### src/rtl/parallel_input.sv
// parallel_input
// Memory-mapped 32-bit parallel input port occupying a 16-byte window at
// BASEADDR. External pins are synchronized into the clk domain; the live value
// is readable, and rising/falling edges latch sticky write-1-to-clear flags
// that drive a maskable, registered level interrupt.
//
// Register map (select = addr[3:2], addr[1:0] ignored):
//   0x0 DATA  RO   synchronized io (writes complete but have no effect)
//   0x4 RISE  W1C  sticky 0->1 flags
//   0x8 FALL  W1C  sticky 1->0 flags
//   0xC MASK  RW   per-bit interrupt enable, byte-lane writable
//
// Ports:
//   clk, rst         core clock, asynchronous active-high reset
//   addr, wdata      bus byte address and write data
//   wmask            byte-lane write enables
//   ren, wen         one-cycle read / write strobes
//   rdata, ready     read data and one-cycle completion pulse (1 cycle later)
//   active           combinational window decode of addr
//   io               asynchronous external pins
//   irq              level interrupt: |((RISE | FALL) & MASK)
module parallel_input #(
  parameter logic [31:0] BASEADDR    = 32'h8000_0000,
  parameter int          SYNC_STAGES = 2
) (
  input  logic        clk,
  input  logic        rst,
  input  logic [31:0] addr,
  input  logic [31:0] wdata,
  input  logic [3:0]  wmask,
  input  logic        ren,
  input  logic        wen,
  output logic [31:0] rdata,
  output logic        ready,
  output logic        active,
  input  logic [31:0] io,
  output logic        irq
);

  // Priming length covers the synchronizer plus the prev register, so pins
  // that are already high when reset releases never look like edges.
  localparam int                PRIME_W    = 3;
  localparam logic [PRIME_W-1:0] PRIME_LOAD = PRIME_W'(SYNC_STAGES + 1);

  typedef enum logic [1:0] {
    REG_DATA = 2'd0,
    REG_RISE = 2'd1,
    REG_FALL = 2'd2,
    REG_MASK = 2'd3
  } reg_sel_e;

  logic [31:0]        sync_r [SYNC_STAGES];
  logic [31:0]        prev_r;
  logic [PRIME_W-1:0] prime_cnt_r;
  logic [31:0]        rise_r;
  logic [31:0]        fall_r;
  logic [31:0]        mask_r;
  logic [31:0]        rdata_r;
  logic               ready_r;
  logic               irq_r;

  logic [31:0] sync_s;
  logic [31:0] lane_s;
  logic        acc_s;
  logic        wr_s;
  logic        rd_s;
  reg_sel_e    sel_s;
  logic [31:0] rise_edge_s;
  logic [31:0] fall_edge_s;
  logic [31:0] clr_rise_s;
  logic [31:0] clr_fall_s;
  logic [31:0] rise_next_s;
  logic [31:0] fall_next_s;
  logic [31:0] mask_next_s;
  logic [31:0] rd_val_s;

  assign sync_s = sync_r[SYNC_STAGES-1];

  // Window decode, lane expansion, register select and next-state logic.
  always_comb begin
    // 33-bit compare so a window touching the top of the map cannot wrap.
    active = ({1'b0, addr} >= {1'b0, BASEADDR}) &&
             ({1'b0, addr} <  ({1'b0, BASEADDR} + 33'd16));
    sel_s  = reg_sel_e'(addr[3:2]);
    acc_s  = (ren | wen) & active;
    wr_s   = wen & active;
    rd_s   = ren & active;
    lane_s = {{8{wmask[3]}}, {8{wmask[2]}}, {8{wmask[1]}}, {8{wmask[0]}}};

    if (prime_cnt_r == {PRIME_W{1'b0}}) begin
      rise_edge_s = sync_s & ~prev_r;
      fall_edge_s = ~sync_s & prev_r;
    end else begin
      rise_edge_s = 32'd0;
      fall_edge_s = 32'd0;
    end

    if (wr_s && (sel_s == REG_RISE)) begin
      clr_rise_s = wdata & lane_s;
    end else begin
      clr_rise_s = 32'd0;
    end

    if (wr_s && (sel_s == REG_FALL)) begin
      clr_fall_s = wdata & lane_s;
    end else begin
      clr_fall_s = 32'd0;
    end

    // Edge is ORed in after the clear so a coincident edge wins.
    rise_next_s = (rise_r & ~clr_rise_s) | rise_edge_s;
    fall_next_s = (fall_r & ~clr_fall_s) | fall_edge_s;

    if (wr_s && (sel_s == REG_MASK)) begin
      mask_next_s = (mask_r & ~lane_s) | (wdata & lane_s);
    end else begin
      mask_next_s = mask_r;
    end

    case (sel_s)
      REG_DATA: rd_val_s = sync_s;
      REG_RISE: rd_val_s = rise_r;
      REG_FALL: rd_val_s = fall_r;
      REG_MASK: rd_val_s = mask_r;
      default:  rd_val_s = 32'd0;
    endcase
  end

  // Pin synchronizer chain.
  always_ff @(posedge clk or posedge rst) begin
    if (rst) begin
      for (int i = 0; i < SYNC_STAGES; i++) begin
        sync_r[i] <= 32'd0;
      end
    end else begin
      sync_r[0] <= io;
      for (int i = 1; i < SYNC_STAGES; i++) begin
        sync_r[i] <= sync_r[i-1];
      end
    end
  end

  // Previous synchronized value and post-reset edge-suppression counter.
  always_ff @(posedge clk or posedge rst) begin
    if (rst) begin
      prev_r      <= 32'd0;
      prime_cnt_r <= PRIME_LOAD;
    end else begin
      prev_r <= sync_s;
      if (prime_cnt_r != {PRIME_W{1'b0}}) begin
        prime_cnt_r <= prime_cnt_r - {{(PRIME_W-1){1'b0}}, 1'b1};
      end else begin
        prime_cnt_r <= prime_cnt_r;
      end
    end
  end

  // Edge flag, mask and interrupt registers.
  always_ff @(posedge clk or posedge rst) begin
    if (rst) begin
      rise_r <= 32'd0;
      fall_r <= 32'd0;
      mask_r <= 32'd0;
      irq_r  <= 1'b0;
    end else begin
      rise_r <= rise_next_s;
      fall_r <= fall_next_s;
      mask_r <= mask_next_s;
      irq_r  <= |((rise_r | fall_r) & mask_r);
    end
  end

  // Bus response: data sampled before any same-cycle write takes effect.
  always_ff @(posedge clk or posedge rst) begin
    if (rst) begin
      ready_r <= 1'b0;
      rdata_r <= 32'd0;
    end else begin
      ready_r <= acc_s;
      if (rd_s) begin
        rdata_r <= rd_val_s;
      end else begin
        rdata_r <= 32'd0;
      end
    end
  end

  assign rdata = rdata_r;
  assign ready = ready_r;
  assign irq   = irq_r;

endmodule

### config.mk
export PLATFORM = ihp-sg13g2
export DESIGN_NAME = parallel_input
export DESIGN_NICKNAME = d
export VERILOG_FILES = /design/src/rtl/parallel_input.sv
export SDC_FILE = /design/constraint.sdc
export NUM_CORES = 1
export LEC_CHECK = 0
export BUFFER_PORTS_ARGS = -buffer_cell sg13g2_buf_2
export CORE_MARGIN = 18
export CORE_UTILIZATION = 35
export DETAILED_ROUTE_END_ITERATION = 10
export GPL_TIMING_DRIVEN = 0
export PLACE_DENSITY_LB_ADDON = 0.25
export SLEW_MARGIN = 40
export SYNTH_ARGS = -nofsm -noshare
export SYNTH_HDL_FRONTEND = slang
export SYNTH_SLANG_ARGS = --single-unit
### constraint.sdc
create_clock -name clk -period 5.32 [get_ports clk]
set_input_delay 0.532 -clock clk [delete_from_list [all_inputs] [get_ports clk]]
set_output_delay 0.532 -clock clk [all_outputs]
set_load 0.005 [all_outputs]
==> results of run 1 <==
==> cells in the mapped netlist <==
library cell / instances
a21o_1: 62
mux4_1: 32
buf_1: 25
nand2b_1: 126
nor3_2: 1
buf_8: 3
mux2_1: 32
and3_1: 1
nor3_1: 3
nand2_1: 8
nor4_2: 5
o21ai_1: 97
and2_1: 33
nand4_1: 18
nand3_1: 2
dfrbpq_1: 229
nor2b_1: 3
or2_1: 1
and4_1: 1
a22oi_1: 2
nor4_1: 7
inv_1: 5
buf_4: 6
nor2_1: 12
==> cells by family (layout without fill, tap and decap cells) <==
family / count (synthesis) / count (layout) / synth area share
flip-flops: 229 / 229 / 0.653
AO/OA/AOI/OAI: 161 / 161 / 0.0984
buffers and inverters: 39 / 275 / 0.0213
multiplexers: 64 / 64 / 0.105
AND/OR/NAND/NOR: 221 / 221 / 0.122
==> area by class of cell <==
type                    count  area [um2]
fillers                  2827       27900
flip-flops and latches    229       11200
multi-input cells         446        5580
clock buffers              42        1690
repair buffers            194        1650
plain buffers              34         339
inverters                   5        27.2
==> worst max-delay path: stages <==
cell and delay [ns]:
buf_2 0.06, nor4_1 0.23, nand4_1 0.14, buf_4 0.11, buf_1 0.19, nor3_2 0.36
buf_8 0.17, buf_1 0.21, and2_1 0.18
==> where the power goes <==
| part | internal [W] | total (W) | switching [W] |
|---|---|---|---|
| logic | 0.0000682 | 0.000134 | 0.0000658 |
| registers | 0.00227 | 0.00228 | 0.0000121 |
| clock network | 0.00101 | 0.00152 | 0.000510 |
==> worst paths after layout <==
path                               to  cells past startpoint      startpoint
setup reg to reg           rise_r[25]                      8  prime_cnt_r[0]
hold / removal             sync_s[16]                      0      sync_r[48]
min in group asynchronous  rise_r[14]                      5             rst
setup / recovery             rdata[9]                      9        addr[26]
max in group asynchronous   rdata[25]                      7             rst
hold reg to reg            sync_s[16]                      0      sync_r[48]
==> flip-flops by register name, summed over array words and instances, names as in the netlist <==
signal	flops
sync_r	32
irq	1
mask_r	32
rdata	32
fall_r	32
sync_s	32
prime_cnt_r	3
rise_r	32
ready	1
prev_r	32
==> stage by stage <==
step	hold WS [ns]	instances	worst slack (ns)	area, um2
after floorplan	0.184	714	0.706	17200
after global placement	0.184	848	-1.03	18400
after detailed placement	0.184	908	2.97	18800
after CTS	0.191	950	3.29	20500
after global routing	0.193	950	3.20	20500
final	0.191	950	3.29	20500
==> metal layers <==
metal   vias up  share of wire  wire [um]
Metal3       55           0.44      15700
Metal5        -              0          0
Metal4        2         0.0092        325
Metal1     3228              -          -
Metal2     2959           0.55      19400
==> key figures, run 1 <==
Final layout
  – Commonest non-fill, non-tap cell in the layout: dfrbpq_1
  – Share of cells above drive strength 1: 0.201
  – Final nets: 1052
  – Ant diodes: 0
  – Layout Utilization: 0.424
  – Area Overhead vs Synth: 19.4%
  – Commonest cells after routing, fill and taps aside: 229 x dfrbpq_1, 134 x buf_2, 126 x nand2b_1

Synthesis
  – Synth Register Bits: 229
  – Synth area leader: dfrbpq_1
  – Area contributors post-synth: dfrbpq_1 65%, mux4_1 7.1%, nand2b_1 6.7%, o21ai_1 5.1%, a21o_1 4.6%
  – Post-Syn Area: 0.0172 mm2
  – Synth warnings: 1
  – Post-Syn Area per Cell: 24.0 um2
  – Top-area cell type share of the netlist area: 0.653
  – Synth unique cells: 24
  – Cells after Synth: 714
  – Register area share after synthesis: 0.653
  – Synthesized net count: 818

Die
  – Core area: 0.0484 mm2
  – Chip width: 257 um
  – Die Area: 0.0663 mm2
  – Die Y: 257 um
  – Initial core utilization: 0.355
  – Well Taps: 0
  – Row Count: 58
  – # IOs: 139

Global route
  – Total Routing Usage GR: 0.0706
  – Vias in the first global route: 6654
  – Grt total ovfl: 0
  – Largest net degree at the start of global routing: 9
  – Grt Metal2 use: 0.175
  – First-pass GRT wire length: 51900 um
  – Gr busiest metal: Metal2
  – Metal3 global-route usage: 0.113
  – Initial antenna violation count: 0
  – Grt Metal4 use: 0

CTS
  – CTS root buf: buf_8
  – Skew-Pair Late Insertion Delay: 0.30 ns
  – # clock sinks: 229
  – CTS H-tree depth: 3
  – CTS tree: built
  – Clk slew on worst S/H paths: 0.02 ns
  – CTS buffer count: 38
  – Post-CTS setup buffer count: 0
  – Cts hold-fix bufs: 0
  – Clock Path Buffers: 3
  – Post_cts resized: 0

Routing
  – # DRC: 0
  – Iter 0 DRT Violations: 322
  – Detail Route Antenna Nets: 0
  – Vias per std cell: 6.57
  – DR pass1 iterations: 4
  – Wire length per cell: 37.3 um
  – Drt total wl: 35500 um
  – Total number of vias: 6244

STA
  – Least-Margin Pin Slew: 0.477 ns
  – TNS Setup: 0 ns
  – Final Cycle Share: 0.381
  – Max-fanout violation count: 0
  – Slew HR: 0.810
  – Finish-stage setup viols: 0
  – Final Hold Fails: 0
  – Pins Over Slew Limit: 0
  – Highest clock rate: 494 MHz
  – Clk_skew: 0.00657 ns
  – RSZ-0062 raised after global routing: no
  – Minimum clock period: 2.03 ns

Placed design
  – Detailed placement HPWL: 26200 um
  – Port Buffer Count: 134
  – Final GP Congestion: 0.479

Job
  – Maximum capacitance violations: 0

Critical path
  – Crit Path Class: input pin to register
  – Crit. End Element: register
  – Worst Path Required: 5.48 ns
  – Crit path max fanout: 8
  – Crit path launch type: input pin
  – Reg2Reg Setup Slack: 3.91 ns
  – Arrival @ worst endpoint: 2.18 ns

Power and ir drop
  – PnR Total Power: 0.00394 W
  – PD cells: 192 mW/mm2
  – Peak supply drop: 3.72 mV
  – Static Leak: 1900 nW

Status
  – Status: finished clean

Min path
  – HP Class: register to register
No activity file was read; power rests on OpenSTA's default activity.
==> inputs of run 2 (changes only) <==
- clock period: 5.32 -> 2 ns (I/O delays scaled with it)
==> run 2 against run 1 <==
Net effect:
- hold slack got worse by 0.089 ns
- sequential power rose to 2.7 times the previous value
- wire length rose by 0.45%
- die area did not move
- core utilization rose by 1.1 points
- critical path depth did not move
- via count rose by 0.48%
- power rose to 2.7 times the previous value
- first-iteration DRC count fell by 6.2%
- cell count rose by 3.3%
- sequential share of layout area fell by 1.4 points
- largest cell class unchanged
==> key figures, run 2 (synthesized netlist as in run 1, its figures left out) <==
CTS
  – CTS buffer count: 38 (unchanged)
  – CTS H-tree depth: 3 (unchanged)
  – Skew-Pair Late Insertion Delay: 0.29 ns (was 0.30 ns)
  – CTS tree: built (unchanged)
  – Post_cts resized: 0 (unchanged)
  – Clock Path Buffers: 3 (unchanged)
  – CTS root buf: buf_8 (unchanged)
  – Clk slew on worst S/H paths: 0.02 ns (about the same)
  – # clock sinks: 229 (unchanged)

Critical path
  – Crit path launch type: input pin (unchanged)
  – Worst Setup SP: addr[11] (was addr[26])
  – Crit Path Class: input pin to register (unchanged)
  – RR Endpoint: rise_r[25] (unchanged)
  – CP delay by family, top: simple AND/OR/NAND/NOR gates (unchanged)
  – Crit path max fanout: 8 (unchanged)
  – CP max-delay cell: nor3_2 (unchanged)
  – Worst Path Required: 2.16 ns (was 5.48 ns)
  – CP dominant cell by count: buf_1 (unchanged)
  – Slowest stage delay, CP: 0.34 ns (was 0.36 ns)
  – Reg2Reg Setup Slack: 0.59 ns (was 3.91 ns)
  – R2R Path Start: prime_cnt_r[0] (unchanged)
  – Crit path depth: 9 (unchanged)
  – Reg2Reg Depth: 8 (unchanged)
  – Worst Path Buf+Inv: 5 (unchanged)
  – Critical-path cell list: buf_2 > nor4_1 > nand4_1 > buf_4 > buf_1 > nor3_2 > buf_8 > buf_1 > and2_1 (unchanged)
  – Arrival @ worst endpoint: 1.85 ns (was 2.18 ns)
  – Crit. End Element: register (unchanged)
  – Setup crit end: rdata[12] (was rdata[9])

Die
  – # IOs: 139 (unchanged)
  – Row Count: 58 (unchanged)
  – Die Area: 0.0663 mm2 (unchanged)
  – Chip width: 257 um (unchanged)
  – Initial core utilization: 0.355 (unchanged)
  – Die Y: 257 um (unchanged)
  – Core area: 0.0484 mm2 (unchanged)
  – Well Taps: 0 (unchanged)

STA
  – Max-fanout violation count: 0 (unchanged)
  – Highest clock rate: 591 MHz
  – Slew HR: 0.808 (was 0.810)
  – Pins Over Slew Limit: 0 (unchanged)
  – Finish-stage setup viols: 0 (unchanged)
  – RSZ-0062 raised after global routing: no (unchanged)
  – Worst hold margin: 0.102 ns (was 0.191 ns)
  – Final Hold Fails: 0 (unchanged)
  – Minimum clock period: 1.69 ns
  – Least-Margin Pin Slew: 0.480 ns (was 0.477 ns)
  – Setup slack after layout: 0.309 ns (was 3.29 ns)
  – Final Cycle Share: 0.845
  – Clk_skew: 0.00713 ns (was 0.00657 ns)

Routing
  – Vias per std cell: 6.40 (was 6.57)
  – # DRC: 0 (unchanged)
  – Detail Route Antenna Nets: 0 (unchanged)
  – DR pass1 iterations: 5 (was 4)
  – Drt total wl: 35600 um (was 35500 um)
  – Total number of vias: 6274 (was 6244)
  – Wire length per cell: 36.3 um (was 37.3 um)
  – Iter 0 DRT Violations: 302 (was 322)

Final layout
  – Final nets: 1083 (was 1052)
  – Layout Utilization: 0.434 (was 0.424)
  – Multi-input gate area: 0.00558 mm2 (unchanged)
  – Number of fill cells: 2778 (was 2827)
  – Share of cells above drive strength 1: 0.196 (was 0.201)
  – Storage cell area: 0.0112 mm2 (unchanged)
  – Commonest cells after routing, fill and taps aside: 229 x dfrbpq_1, 134 x buf_2, 126 x nand2b_1 (unchanged)
  – Ant diodes: 0 (unchanged)
  – Area Overhead vs Synth: 22.5% (was 19.4%)
  – Commonest non-fill, non-tap cell in the layout: dfrbpq_1 (unchanged)

Placed design
  – Port Buffer Count: 134 (unchanged)
  – Detailed placement HPWL: 26300 um (was 26200 um)
  – Post-Place Worst Slack: -0.0393 ns (was 2.97 ns)
  – Final GP Congestion: 0.482 (was 0.479)

Global route
  – Total Routing Usage GR: 0.0704 (was 0.0706)
  – Grt total ovfl: 0 (unchanged)
  – Largest net degree at the start of global routing: 9 (unchanged)
  – First-pass GRT wire length: 52200 um (was 51900 um)
  – Vias in the first global route: 6798 (was 6654)
  – Initial antenna violation count: 0 (unchanged)

Min path
  – HP Class: input pin to register (was register to register)
  – Hold Path Cell Cnt: 3 (was 0)

Power and ir drop
  – PnR Total Power: 0.0105 W (was 0.00394 W)
  – Static Leak: 1880 nW (was 1900 nW)
  – Peak supply drop: 5.35 mV (was 3.72 mV)
  – PD cells: 500 mW/mm2 (was 192 mW/mm2)

Job
  – Maximum capacitance violations: 0 (unchanged)

Status
  – Status: finished clean (unchanged)
==> run 2: cell types whose count changed in the layout (fill, tap and decap cells not counted) <==
cell	before	now
inv_4	0	1
dlygate4sd3_1	0	32
inv_1	5	4
buf_1	85	84
==> run 2: how the worst min path moves through the flow <==
stage	to	startpoint	slack [ns]
after floorplan	sync_s[0]	sync_r[32]	0.18
after global placement	sync_s[17]	sync_r[49]	0.18
after detailed placement	sync_s[11]	sync_r[43]	0.18
after CTS	ready	ren	0.08
after global routing	ready	ren	0.07
final	ready	ren	0.10
==> run 2: worst min-delay path, stage by stage <==
cell and delay [ns]:
buf_2 0.06, nor2_1 0.06, nor3_1 0.04
==> run 2: timing repair <==
action,in CTS,in global routing
hold buffers,32,0
endpoints found under the setup margin,0,0
setup buffers,0,0
hold endpoints to repair,32,0
==> run 2: layout make-up <==
| class | count | share of cell area |
|---|---|---|
| plain buffers | 34 | 0.0161 |
| flip-flops and latches | 229 | 0.534 |
| multi-input cells | 446 | 0.266 |
| inverters | 5 | 0.00155 |
| clock buffers | 42 | 0.0802 |
| repair buffers | 225 | 0.103 |
==> run 2: stage by stage <==
step | std cells | TNS [ns] | cell area [um2]
after global placement | 848 | -1.88 | 18400
after floorplan | 714 | 0 | 17200
final | 981 | 0 | 21000
after CTS | 981 | 0 | 21000
after global routing | 981 | 0 | 21000
after detailed placement | 907 | -0.107 | 18800
==> run 2: where the power goes <==
part | switching, W | internal [W]
combinational | 0.000178 | 0.000215
clock | 0.00137 | 0.00269
sequential | 0.0000325 | 0.00604
==> run 2: routing by layer <==
layer   global-route usage  wire length (um)  vias to the layer above
Metal2               0.175             19600                     2904
Metal5                   0                 0                        -
Metal4            0.000523               539                        0
Metal3               0.112             15400                       85
Metal1                   -                 -                     3285
==> inputs of run 3 (changes only) <==
- clock period: 2 -> 1.4 ns (I/O delays scaled with it)
==> run 3 against run 2 <==
Net effect:
- sequential cell count unchanged
- power is 43% higher
- setup slack got worse by 0.23 ns
- sequential power grew 43%
- largest power group unchanged
- cell count rose by 0.31%
==> key figures, run 3 (synthesized netlist as in run 1, its figures left out) <==
Global route
  – Initial antenna violation count: 0 (unchanged)
  – First-pass GRT wire length: 52300 um (was 52200 um)
  – Largest net degree at the start of global routing: 9 (unchanged)
  – Total Routing Usage GR: 0.0706 (was 0.0704)
  – Grt total ovfl: 0 (unchanged)
  – Vias in the first global route: 6815 (was 6798)

Routing
  – Wire length per cell: 36.4 um (was 36.3 um)
  – DR pass1 iterations: 6 (was 5)
  – Drt total wl: 35800 um (was 35600 um)
  – WL Metal2: 19600 um (about the same)
  – Detail Route Antenna Nets: 0 (unchanged)
  – Total number of vias: 6328 (was 6274)
  – Wire length on Metal3: 15500 um (was 15400 um)
  – Vias per std cell: 6.43 (was 6.40)
  – WL Metal4: 673 um (was 539 um)
  – # DRC: 0 (unchanged)
  – Iter 0 DRT Violations: 305 (was 302)

Placed design
  – Port Buffer Count: 134 (unchanged)
  – Post-Place Worst Slack: -0.579 ns (was -0.0393 ns)
  – Cells after DPL: 907 (unchanged)
  – Detailed placement HPWL: 26300 um (unchanged)
  – Final GP Congestion: 0.482 (unchanged)

Final layout
  – Final nets: 1086 (was 1083)
  – Fin cells: 984 (was 981)
  – Commonest non-fill, non-tap cell in the layout: dfrbpq_1 (unchanged)
  – Area Overhead vs Synth: 23.0% (was 22.5%)
  – Share of cells above drive strength 1: 0.212 (was 0.196)
  – Commonest cells after routing, fill and taps aside: 229 x dfrbpq_1, 147 x buf_2, 126 x nand2b_1 (was 229 x dfrbpq_1, 134 x buf_2, 126 x nand2b_1)
  – Ant diodes: 0 (unchanged)

STA
  – Clk_skew: 0.00735 ns (was 0.00713 ns)
  – Highest clock rate: 758 MHz
  – RSZ-0062 raised after global routing: yes (was no)
  – Minimum clock period: 1.32 ns
  – Pins Over Slew Limit: 0 (unchanged)
  – Finish-stage setup viols: 0 (unchanged)
  – Setup slack after layout: 0.0802 ns (was 0.309 ns)
  – Final Cycle Share: 0.943
  – Least-Margin Pin Slew: 0.489 ns (was 0.480 ns)
  – Final Hold Fails: 0 (unchanged)
  – Max-fanout violation count: 0 (unchanged)
  – Slew HR: 0.805 (was 0.808)

CTS
  – Clk slew on worst S/H paths: 0.02 ns (about the same)
  – CTS tree: built (unchanged)
  – Clock Path Buffers: 3 (unchanged)
  – CTS buffer count: 38 (unchanged)
  – CTS root buf: buf_8 (unchanged)
  – Skew-Pair Late Insertion Delay: 0.29 ns (about the same)
  – CTS H-tree depth: 3 (unchanged)
  – # clock sinks: 229 (unchanged)

Die
  – Initial core utilization: 0.355 (unchanged)
  – # IOs: 139 (unchanged)
  – Die Y: 257 um (unchanged)
  – Core area: 0.0484 mm2 (unchanged)
  – Chip width: 257 um (unchanged)
  – Row Count: 58 (unchanged)
  – Well Taps: 0 (unchanged)
  – Die Area: 0.0663 mm2 (unchanged)

Critical path
  – Worst Path Required: 1.56 ns (was 2.16 ns)
  – Crit path launch type: input pin (unchanged)
  – Critical-path cell list: buf_2 > nor4_2 > nand4_1 > buf_4 > buf_1 > nor3_2 > buf_2 > buf_8 > buf_2 > and2_1 (was buf_2 > nor4_1 > nand4_1 > buf_4 > buf_1 > nor3_2 > buf_8 > buf_1 > and2_1)
  – Slowest stage delay, CP: 0.23 ns (was 0.34 ns)
  – R2R Path Start: prime_cnt_r[0] (unchanged)
  – Worst Setup SP: addr[25] (was addr[11])
  – Crit Path Class: input pin to register (unchanged)
  – Crit path max fanout: 8 (unchanged)
  – CP dominant cell by count: buf_2 (was buf_1)
  – Crit. End Element: register (unchanged)
  – CP max-delay cell: nor4_2 (was nor3_2)
  – Arrival @ worst endpoint: 1.48 ns (was 1.85 ns)

Power and ir drop
  – Static Leak: 1880 nW (about the same)
  – PD cells: 712 mW/mm2 (was 500 mW/mm2)
  – Peak supply drop: 7.67 mV (was 5.35 mV)

Min path
  – Hold path start: ren (unchanged)
  – HP Class: input pin to register (unchanged)

Job
  – Maximum capacitance violations: 0 (unchanged)

Status
  – Status: finished clean (unchanged)
-- run 3: routing by layer --
| layer | vias up | track usage | share of wire |
|---|---|---|---|
| Metal5 | - | 0 | 0 |
| Metal2 | 2952 | 0.176 | 0.55 |
| Metal4 | 0 | 0.000523 | 0.019 |
| Metal3 | 90 | 0.112 | 0.43 |
| Metal1 | 3286 | - | - |
-- run 3: final cells by class --
| cell class | count | area (um2) |
|---|---|---|
| fill | 2771 | 27300 |
| timing repair buffer | 228 | 2220 |
| clock buffer | 42 | 1690 |
| multi-input combinational | 446 | 5600 |
| inverter | 5 | 32.7 |
| sequential | 229 | 11200 |
| buffer | 34 | 341 |
-- run 3: worst paths after layout --
kind                       slack (ns)  cells after the start          to
max                              0.08                     10    rdata[9]
min                              0.04                      3       ready
max reg2reg                      0.10                      8  fall_r[25]
min reg2reg                      0.19                      0  sync_s[22]
max in group asynchronous        0.16                      8  mask_r[23]
min in group asynchronous        0.35                      4  sync_s[20]
-- run 3: worst max-delay path: cells and delay by family --
kind / cells / cell delay (ns)
buf+inv: 6 / 0.72
simple gates: 4 / 0.61
-- run 3: per-stage QoR --
stage          utilization  power (W)  cell area, um2  setup TNS [ns]  hold WS (ns)
6_report             0.436     0.0150           21100               0        0.0412
5_1_grt              0.436     0.0154           21100               0        0.0134
4_1_cts              0.435     0.0151           21100               0        0.0160
3_5_place_dp         0.389    0.00924           18800          -28.27         0.184
3_3_place_gp         0.380    0.00923           18400         -125.45         0.184
2_1_floorplan            -    0.00903           17200               0         0.172
-- run 3: what timing repair did --
action	in CTS	in global routing
hold endpoints to repair	32	0
hold buffers	32	0
setup buffers	3	0
pin swaps	1	0
setup endpoints to repair	48	80
resized for setup	6	11
-- run 3: where the power goes --
group	total, W	internal, W	switching, W
Sequential	0.00867	0.00862	0.0000465
Combinational	0.000563	0.000308	0.000255
Clock	0.00579	0.00384	0.00196
Total	0.0150	0.0128	0.00226
